### config.mk
export PLATFORM = ihp-sg13g2
export DESIGN_NAME = lpc_mac_acc
export DESIGN_NICKNAME = d
export VERILOG_FILES = /design/src/rtl/lpc_pkg.sv /design/src/rtl/lpc_lane_dot.sv /design/src/rtl/lpc_mac_acc.sv
export SDC_FILE = /design/constraint.sdc
export NUM_CORES = 2
export LEC_CHECK = 0
export ABC_CLOCK_PERIOD_IN_PS = 13800
export BUFFER_PORTS_ARGS = -buffer_cell sg13g2_buf_2
export CAP_MARGIN = 20
export CORE_UTILIZATION = 52
export CTS_BUF_LIST = sg13g2_buf_16
export CTS_CLUSTER_DIAMETER = 30
export CTS_CLUSTER_SIZE = 5
export DETAILED_ROUTE_END_ITERATION = 6
export GPL_ROUTABILITY_DRIVEN = 0
export PLACE_DENSITY = 0.68
export SLEW_MARGIN = 20
export SYNTH_ARGS = -nofsm -noshare
export SYNTH_HDL_FRONTEND = slang
export SYNTH_SLANG_ARGS = --single-unit
export TNS_END_PERCENT = 20
### constraint.sdc
create_clock -name clk -period 13.8 [get_ports clk]
set_input_delay 0.69 -clock clk [delete_from_list [all_inputs] [get_ports clk]]
set_output_delay 0.69 -clock clk [all_outputs]
set_load 0.02 [all_outputs]
### src/rtl/lpc_pkg.sv
// Shared constants and helpers for the precision-scalable LPC multiply-accumulate unit.
package lpc_pkg;

    // Element precision selected per beat.
    localparam logic [1:0] LPC_MODE_2B  = 2'b00;
    localparam logic [1:0] LPC_MODE_4B  = 2'b01;
    localparam logic [1:0] LPC_MODE_8B  = 2'b10;
    localparam logic [1:0] LPC_MODE_OFF = 2'b11;

    // Widest signed lane sum: (-128)*(-128) = 16384 needs 16 bits plus sign headroom.
    localparam int LANE_SUM_W = 17;

    // Full-precision width of the sum of all lane sums.
    function automatic int beat_sum_w(input int lanes);
        return LANE_SUM_W + $clog2(lanes);
    endfunction

endpackage

### src/rtl/lpc_lane_dot.sv
// One 8-bit lane: elementwise signed dot product of a and b at the precision set by mode.
module lpc_lane_dot
    import lpc_pkg::*;
(
    input  logic        [7:0]            a,
    input  logic        [7:0]            b,
    input  logic        [1:0]            mode,
    output logic signed [LANE_SUM_W-1:0] sum
);

    logic signed [LANE_SUM_W-1:0] p2 [4];
    logic signed [LANE_SUM_W-1:0] p4 [2];
    logic signed [LANE_SUM_W-1:0] p8;

    // Element products are formed at lane-sum width so no intermediate can overflow.
    genvar gi;
    generate
        for (gi = 0; gi < 4; gi++) begin : g_p2
            assign p2[gi] = LANE_SUM_W'($signed(a[2*gi +: 2])) * LANE_SUM_W'($signed(b[2*gi +: 2]));
        end
        for (gi = 0; gi < 2; gi++) begin : g_p4
            assign p4[gi] = LANE_SUM_W'($signed(a[4*gi +: 4])) * LANE_SUM_W'($signed(b[4*gi +: 4]));
        end
    endgenerate

    assign p8 = LANE_SUM_W'($signed(a)) * LANE_SUM_W'($signed(b));

    // Select the reduction matching the element size; an idle lane contributes zero.
    always_comb begin
        sum = '0;
        case (mode)
            LPC_MODE_2B: sum = p2[0] + p2[1] + p2[2] + p2[3];
            LPC_MODE_4B: sum = p4[0] + p4[1];
            LPC_MODE_8B: sum = p8;
            default:     sum = '0;
        endcase
    end

endmodule

### src/rtl/lpc_mac_acc.sv
// Pipelined, precision-scalable signed multiply-accumulate over LANES 8-bit lanes.
// Stages: S0 input capture, S1 beat-sum register, S2 accumulate, then result register.
// Optional macro LPC_SAT_EN: saturating arithmetic plus a sat_flag output.
module lpc_mac_acc
    import lpc_pkg::*;
#(
    parameter int LANES = 4,
    parameter int ACC_W = 32
) (
    input  logic                    clk,
    input  logic                    rst,
    input  logic [8*LANES-1:0]      i_x,
    input  logic [8*LANES-1:0]      i_y,
    input  logic [1:0]              mode,
    input  logic                    in_valid,
    input  logic                    acc_clr,
    input  logic                    acc_last,
    output logic signed [ACC_W-1:0] mac_out,
    output logic                    out_valid
`ifdef LPC_SAT_EN
    ,
    output logic                    sat_flag
`endif
);

    localparam int BEAT_W = beat_sum_w(LANES);

    // S0 registers
    logic [8*LANES-1:0] s0_x_reg;
    logic [8*LANES-1:0] s0_y_reg;
    logic [1:0]         s0_mode_reg;
    logic               s0_clr_reg;
    logic               s0_last_reg;
    logic               s0_valid_reg;

    // S1 registers
    logic signed [ACC_W-1:0] s1_sum_reg;
    logic                    s1_clr_reg;
    logic                    s1_last_reg;
    logic                    s1_valid_reg;

    // S2 / output registers
    logic signed [ACC_W-1:0] acc_reg;
    logic signed [ACC_W-1:0] acc_next;
    logic                    prev_last_reg;
    logic                    s2_last_reg;
    logic signed [ACC_W-1:0] mac_out_reg;
    logic                    out_valid_reg;

    logic signed [LANE_SUM_W-1:0] lane_sum [LANES];
    logic signed [BEAT_W-1:0]     beat_sum;
    logic signed [ACC_W-1:0]      beat_conv;
    logic                         acc_start;
    logic signed [ACC_W-1:0]      acc_base;

`ifdef LPC_SAT_EN
    localparam logic signed [ACC_W-1:0] ACC_MAX = {1'b0, {(ACC_W-1){1'b1}}};
    localparam logic signed [ACC_W-1:0] ACC_MIN = {1'b1, {(ACC_W-1){1'b0}}};

    logic               beat_ovf;
    logic               s1_sat_reg;
    logic               sat_acc_reg;
    logic               sat_next;
    logic               sat_flag_reg;
    logic               acc_ovf;
    logic signed [ACC_W:0] acc_wide;
`endif

    // S0: capture operands on valid beats; the valid bit tracks in_valid every cycle.
    always_ff @(posedge clk) begin
        if (rst) begin
            s0_valid_reg <= 1'b0;
            s0_x_reg     <= '0;
            s0_y_reg     <= '0;
            s0_mode_reg  <= LPC_MODE_OFF;
            s0_clr_reg   <= 1'b0;
            s0_last_reg  <= 1'b0;
        end else begin
            s0_valid_reg <= in_valid;
            if (in_valid) begin
                s0_x_reg    <= i_x;
                s0_y_reg    <= i_y;
                s0_mode_reg <= mode;
                s0_clr_reg  <= acc_clr;
                s0_last_reg <= acc_last;
            end
        end
    end

    genvar gi;
    generate
        for (gi = 0; gi < LANES; gi++) begin : g_lane
            lpc_lane_dot u_lane (
                .a    (s0_x_reg[8*gi +: 8]),
                .b    (s0_y_reg[8*gi +: 8]),
                .mode (s0_mode_reg),
                .sum  (lane_sum[gi])
            );
        end
    endgenerate

    // Reduce all lane sums at full precision.
    always_comb begin
        beat_sum = '0;
        for (int k = 0; k < LANES; k++) begin
            beat_sum = beat_sum + BEAT_W'(lane_sum[k]);
        end
    end

`ifdef LPC_SAT_EN
    // Clamp the beat sum into ACC_W when it is wider; otherwise sign-extend.
    generate
        if (BEAT_W > ACC_W) begin : g_beat_narrow
            logic [BEAT_W-ACC_W:0] beat_top;
            assign beat_top  = beat_sum[BEAT_W-1:ACC_W-1];
            assign beat_ovf  = !((&beat_top) || !(|beat_top));
            assign beat_conv = beat_ovf ? (beat_sum[BEAT_W-1] ? ACC_MIN : ACC_MAX)
                                        : beat_sum[ACC_W-1:0];
        end else begin : g_beat_wide
            assign beat_ovf  = 1'b0;
            assign beat_conv = ACC_W'(beat_sum);
        end
    endgenerate
`else
    // Wrap-around conversion: sign-extend or drop upper bits.
    assign beat_conv = ACC_W'(beat_sum);
`endif

    // S1: register the converted beat sum with its framing flags.
    always_ff @(posedge clk) begin
        if (rst) begin
            s1_valid_reg <= 1'b0;
            s1_sum_reg   <= '0;
            s1_clr_reg   <= 1'b0;
            s1_last_reg  <= 1'b0;
`ifdef LPC_SAT_EN
            s1_sat_reg   <= 1'b0;
`endif
        end else begin
            s1_valid_reg <= s0_valid_reg;
            s1_sum_reg   <= beat_conv;
            s1_clr_reg   <= s0_clr_reg;
            s1_last_reg  <= s0_last_reg;
`ifdef LPC_SAT_EN
            s1_sat_reg   <= beat_ovf;
`endif
        end
    end

    // Accumulator next value: restart on clr or after a finished accumulation.
    always_comb begin
        acc_start = s1_clr_reg || prev_last_reg;
        acc_base  = acc_start ? '0 : acc_reg;
`ifdef LPC_SAT_EN
        acc_wide  = {acc_base[ACC_W-1], acc_base} + {s1_sum_reg[ACC_W-1], s1_sum_reg};
        acc_ovf   = acc_wide[ACC_W] != acc_wide[ACC_W-1];
        acc_next  = acc_ovf ? (acc_wide[ACC_W] ? ACC_MIN : ACC_MAX) : acc_wide[ACC_W-1:0];
        sat_next  = (!acc_start && sat_acc_reg) || s1_sat_reg || acc_ovf;
`else
        acc_next  = acc_base + s1_sum_reg;
`endif
    end

    // S2: update the accumulator on valid beats only; bubbles hold it.
    always_ff @(posedge clk) begin
        if (rst) begin
            acc_reg       <= '0;
            prev_last_reg <= 1'b1;
            s2_last_reg   <= 1'b0;
`ifdef LPC_SAT_EN
            sat_acc_reg   <= 1'b0;
`endif
        end else begin
            s2_last_reg <= s1_valid_reg && s1_last_reg;
            if (s1_valid_reg) begin
                acc_reg       <= acc_next;
                prev_last_reg <= s1_last_reg;
`ifdef LPC_SAT_EN
                sat_acc_reg   <= sat_next;
`endif
            end
        end
    end

    // Result register: publish the finished accumulation and pulse out_valid.
    always_ff @(posedge clk) begin
        if (rst) begin
            mac_out_reg   <= '0;
            out_valid_reg <= 1'b0;
`ifdef LPC_SAT_EN
            sat_flag_reg  <= 1'b0;
`endif
        end else begin
            out_valid_reg <= s2_last_reg;
            if (s2_last_reg) begin
                mac_out_reg  <= acc_reg;
`ifdef LPC_SAT_EN
                sat_flag_reg <= sat_acc_reg;
`endif
            end
        end
    end

    assign mac_out   = mac_out_reg;
    assign out_valid = out_valid_reg;
`ifdef LPC_SAT_EN
    assign sat_flag  = sat_flag_reg;
`endif

endmodule

==> impl_metrics.json <==
{
  "status": "complete, but fails checks",
  "violations": "fanout limit",
  "worst_ep_arrival_time_ns": 5.89,
  "metal3_length_mm": 60.30,
  "ctsResizeCount": 0,
  "holdPathEnd": "s1_valid_reg$_SDFF_PP0_",
  "yosysWarnings": 1,
  "reg2reg_to": "s1_sum_reg[15]$_SDFF_PP0_",
  "relSlewSlack_pct": 75.27,
  "r2r_start": "s0_y_reg[8]$_SDFFE_PP0P_",
  "p_leak_nw": 3572,
  "drive_gt1_share_pct": 2.795,
  "maxUsedRoutingLayer": "Metal5",
  "final_cell_count_no_fill": 5689,
  "drtAntennaViolNets": 0,
  "tightest_slew_ns": 0.6201,
  "min_path_type": "reg -> reg",
  "port_buffers": 103,
  "fin_nets": 5759,
  "diodes": 0,
  "p_seq_share_pct": 32.8,
  "io_pins": 104,
  "place_inst": 5637,
  "power_density_nw_per_um2": 33.13,
  "critPathSlowestCell": "nand4_1",
  "synth.distinct_cells": 37,
  "ys_seq_area_share_pct": 12.56,
  "path_clk_slew_ns": 0.03,
  "clock_latency_ns": 0.32,
  "critical-path-max-stage-delay_ns": 0.33,
  "drc": 0,
  "swShare_pct": 31.06,
  "n_tap_cell": 0,
  "path_class": "reg -> reg",
  "final-setup-viol-count": 0,
  "h-tree-depth": 5,
  "timing.critical_path.required_ns": 13.98,
  "worst_setup_path_start_kind": "register",
  "fin_worst_skew_ns": 0.02968,
  "drt-pass1-iter-count": 5,
  "grt_pass1_wl_mm": 218.5,
  "routedWlPerCell_um": 24.61,
  "vdd_drop_max_mv": 1.380,
  "hold_buffers": 0,
  "via_per_inst": 6.537,
  "drv_fanout": 1,
  "syn_to_final_growth_pct": 2.483,
  "antenna_found_initial": 0,
  "fin_crit_sh_pct": 41.33,
  "finalPower_mw": 2.079,
  "worstPathMaxFanout": 8,
  "r2r_slack_ns": 8.10,
  "grt_pass1_vias": 34950,
  "yosysTopAreaCell": "xnor2_1",
  "synth_top_area_share_pct": 14.74,
  "metal4_wirelength_mm": 9.353,
  "maxCapViolCount": 0,
  "grt_start_max_net_pins": 17,
  "die_area_sq_um": 143000,
  "clock_sinks": 157,
  "power.internal_mw": 1.430,
  "track_usage_pct": 12.37,
  "rsz0062_at_grt": "false",
  "core_sq_um": 116600,
  "gr-total-overflow": 0,
  "metal2_length_mm": 70.21,
  "die_y_um": 378.2,
  "drtIter0Drc": 2632,
  "hold_viol": 0,
  "yosys-top-cells-area": "xnor2_1, dfrbpq_1, nand2_1",
  "hold_ws_ns": 0.2565,
  "combPwrFrac_pct": 32.1,
  "hold_start": "s0_valid_reg$_SDFF_PP0_",
  "cp-end-kind": "register",
  "cts_tree": "built",
  "cts_root_buf": "buf_16",
  "cpMostUsedCell": "a21oi_1",
  "synth_cells": 5701,
  "syn_avg_cell_area_sq_um": 10.74,
  "slew_violations": 0,
  "p_clk_share_pct": 35.1,
  "num_rows": 90,
  "setup-tns-final_ns": 0,
  "routed_wirelength_mm": 140.0,
  "clockBufferDepth": 3,
  "ys_seq_elements": 157,
  "route.vias.total": 37190,
  "cts_setup_buffers": 0,
  "hpwl_mm": 113.9,
  "r2r_cells": 30,
  "synth_area_sq_um": 61240,
  "cts_buffers": 49,
  "fmax_mhz": 175.3,
  "die_w_um": 378.2,
  "whs_path_depth": 1,
  "switchingPower_mw": 0.6459,
  "initial_utilization_pct": 52.53,
  "post-route-min-period_ns": 5.703
}
## final cells by class
type                            count  area [sq um]
Sequential cell                   157          7691
Multi-Input combinational cell   4665         47010
Inverter                          160         876.4
Clock inverter                      3         16.33
Timing Repair Buffer              498          3801
Clock buffer                       49          2223
Fill cell                        7197         53830
Tie cell                          157          1139
## per-stage QoR
step / cell area, sq um / util (%) / worst slack, ns
floorplan: 62370 / - / 9.308
global placement: 60520 / 51.91 / 8.293
detailed placement: 60520 / 51.91 / 8.219
CTS: 62760 / 53.83 / 8.183
global route: 62760 / 53.83 / 7.594
finish: 62760 / 53.83 / 8.097
## placed cells by master (no fill, tap or decap), drive strengths merged
master / Yosys / layout
nand2b: 233 / 233
nor4: 38 / 38
nor2b: 111 / 111
or4: 8 / 8
nor3: 139 / 139
or2: 94 / 94
xor2: 173 / 173
or3: 37 / 37
mux4: 1 / 1
nand3: 140 / 140
xnor2: 622 / 622
dfrbpq: 157 / 157
and4: 22 / 22
a221oi: 100 / 100
mux2: 56 / 56
a22oi: 162 / 162
buf: 718 / 547
o21ai: 561 / 561
and3: 29 / 29
and2: 186 / 186
nand4: 67 / 67
inv: 160 / 163
a21o: 117 / 117
nand2: 703 / 703
nand3b: 39 / 39
nor2: 507 / 507
tiehi: 1 / 157
a21oi: 520 / 520
## cell usage after synthesis, drive strengths merged
cell	n
o21ai	561
nor3	139
xor2	173
nor2b	111
nand3	140
mux4	1
and4	22
nand3b	39
buf	718
or2	94
nor2	507
tiehi	1
xnor2	622
a21oi	520
mux2	56
dfrbpq	157
and2	186
or3	37
nand2	703
a221oi	100
or4	8
a22oi	162
nand2b	233
nand4	67
and3	29
inv	160
nor4	38
a21o	117
## power by group through the flow
stage | logic [mW] | registers [mW] | clock network [mW]
floorplan | 0.549 | 0.665 | 0
global placement | 0.645 | 0.687 | 0
detailed placement | 0.654 | 0.687 | 0
CTS | 0.658 | 0.683 | 0.737
global route | 0.736 | 0.687 | 0.761
finish | 0.667 | 0.683 | 0.729
## layer usage
layer,GRT usage [%],up-vias
Metal5,0,-
Metal4,0.5277,29
Metal3,19.46,1383
Metal2,30.55,16940
Metal1,-,18840
## critical path: cells and delay by family (launching register included)
family	cells	cell delay, ns
AO/OA/AOI/OAI	15	2.48
XOR/XNOR	4	0.71
buffers and inverters	2	0.40
flip-flops	1	0.23
multiplexers	1	0.12
AND/OR/NAND/NOR	8	1.65
## logic make-up (layout without fill, tap and decap cells)
family / after synthesis / after routing / synth area share [%]
compound gates: 1460 / 1460 / 23.69
xor+xnor: 795 / 795 / 18.84
buf+inv: 878 / 710 / 10.66
flops: 157 / 157 / 12.56
mux: 57 / 57 / 1.722
other cells: 1 / 157 / 0.01185
simple gates: 2353 / 2353 / 32.51
## worst max path at each step
stage	slack, ns	endpoint	startpoint
2_1_floorplan	9.31	s1_sum_reg[15]$_SDFF_PP0_	s0_y_reg[7]$_SDFFE_PP0P_
3_3_place_gp	8.29	s1_sum_reg[15]$_SDFF_PP0_	s0_y_reg[8]$_SDFFE_PP0P_
3_5_place_dp	8.22	s1_sum_reg[15]$_SDFF_PP0_	s0_y_reg[8]$_SDFFE_PP0P_
4_1_cts	8.18	s1_sum_reg[15]$_SDFF_PP0_	s0_y_reg[8]$_SDFFE_PP0P_
5_1_grt	7.59	s1_sum_reg[15]$_SDFF_PP0_	s0_y_reg[19]$_SDFFE_PP0P_
6_report	8.10	s1_sum_reg[15]$_SDFF_PP0_	s0_y_reg[8]$_SDFFE_PP0P_
(Power assumes the default switching activity.)
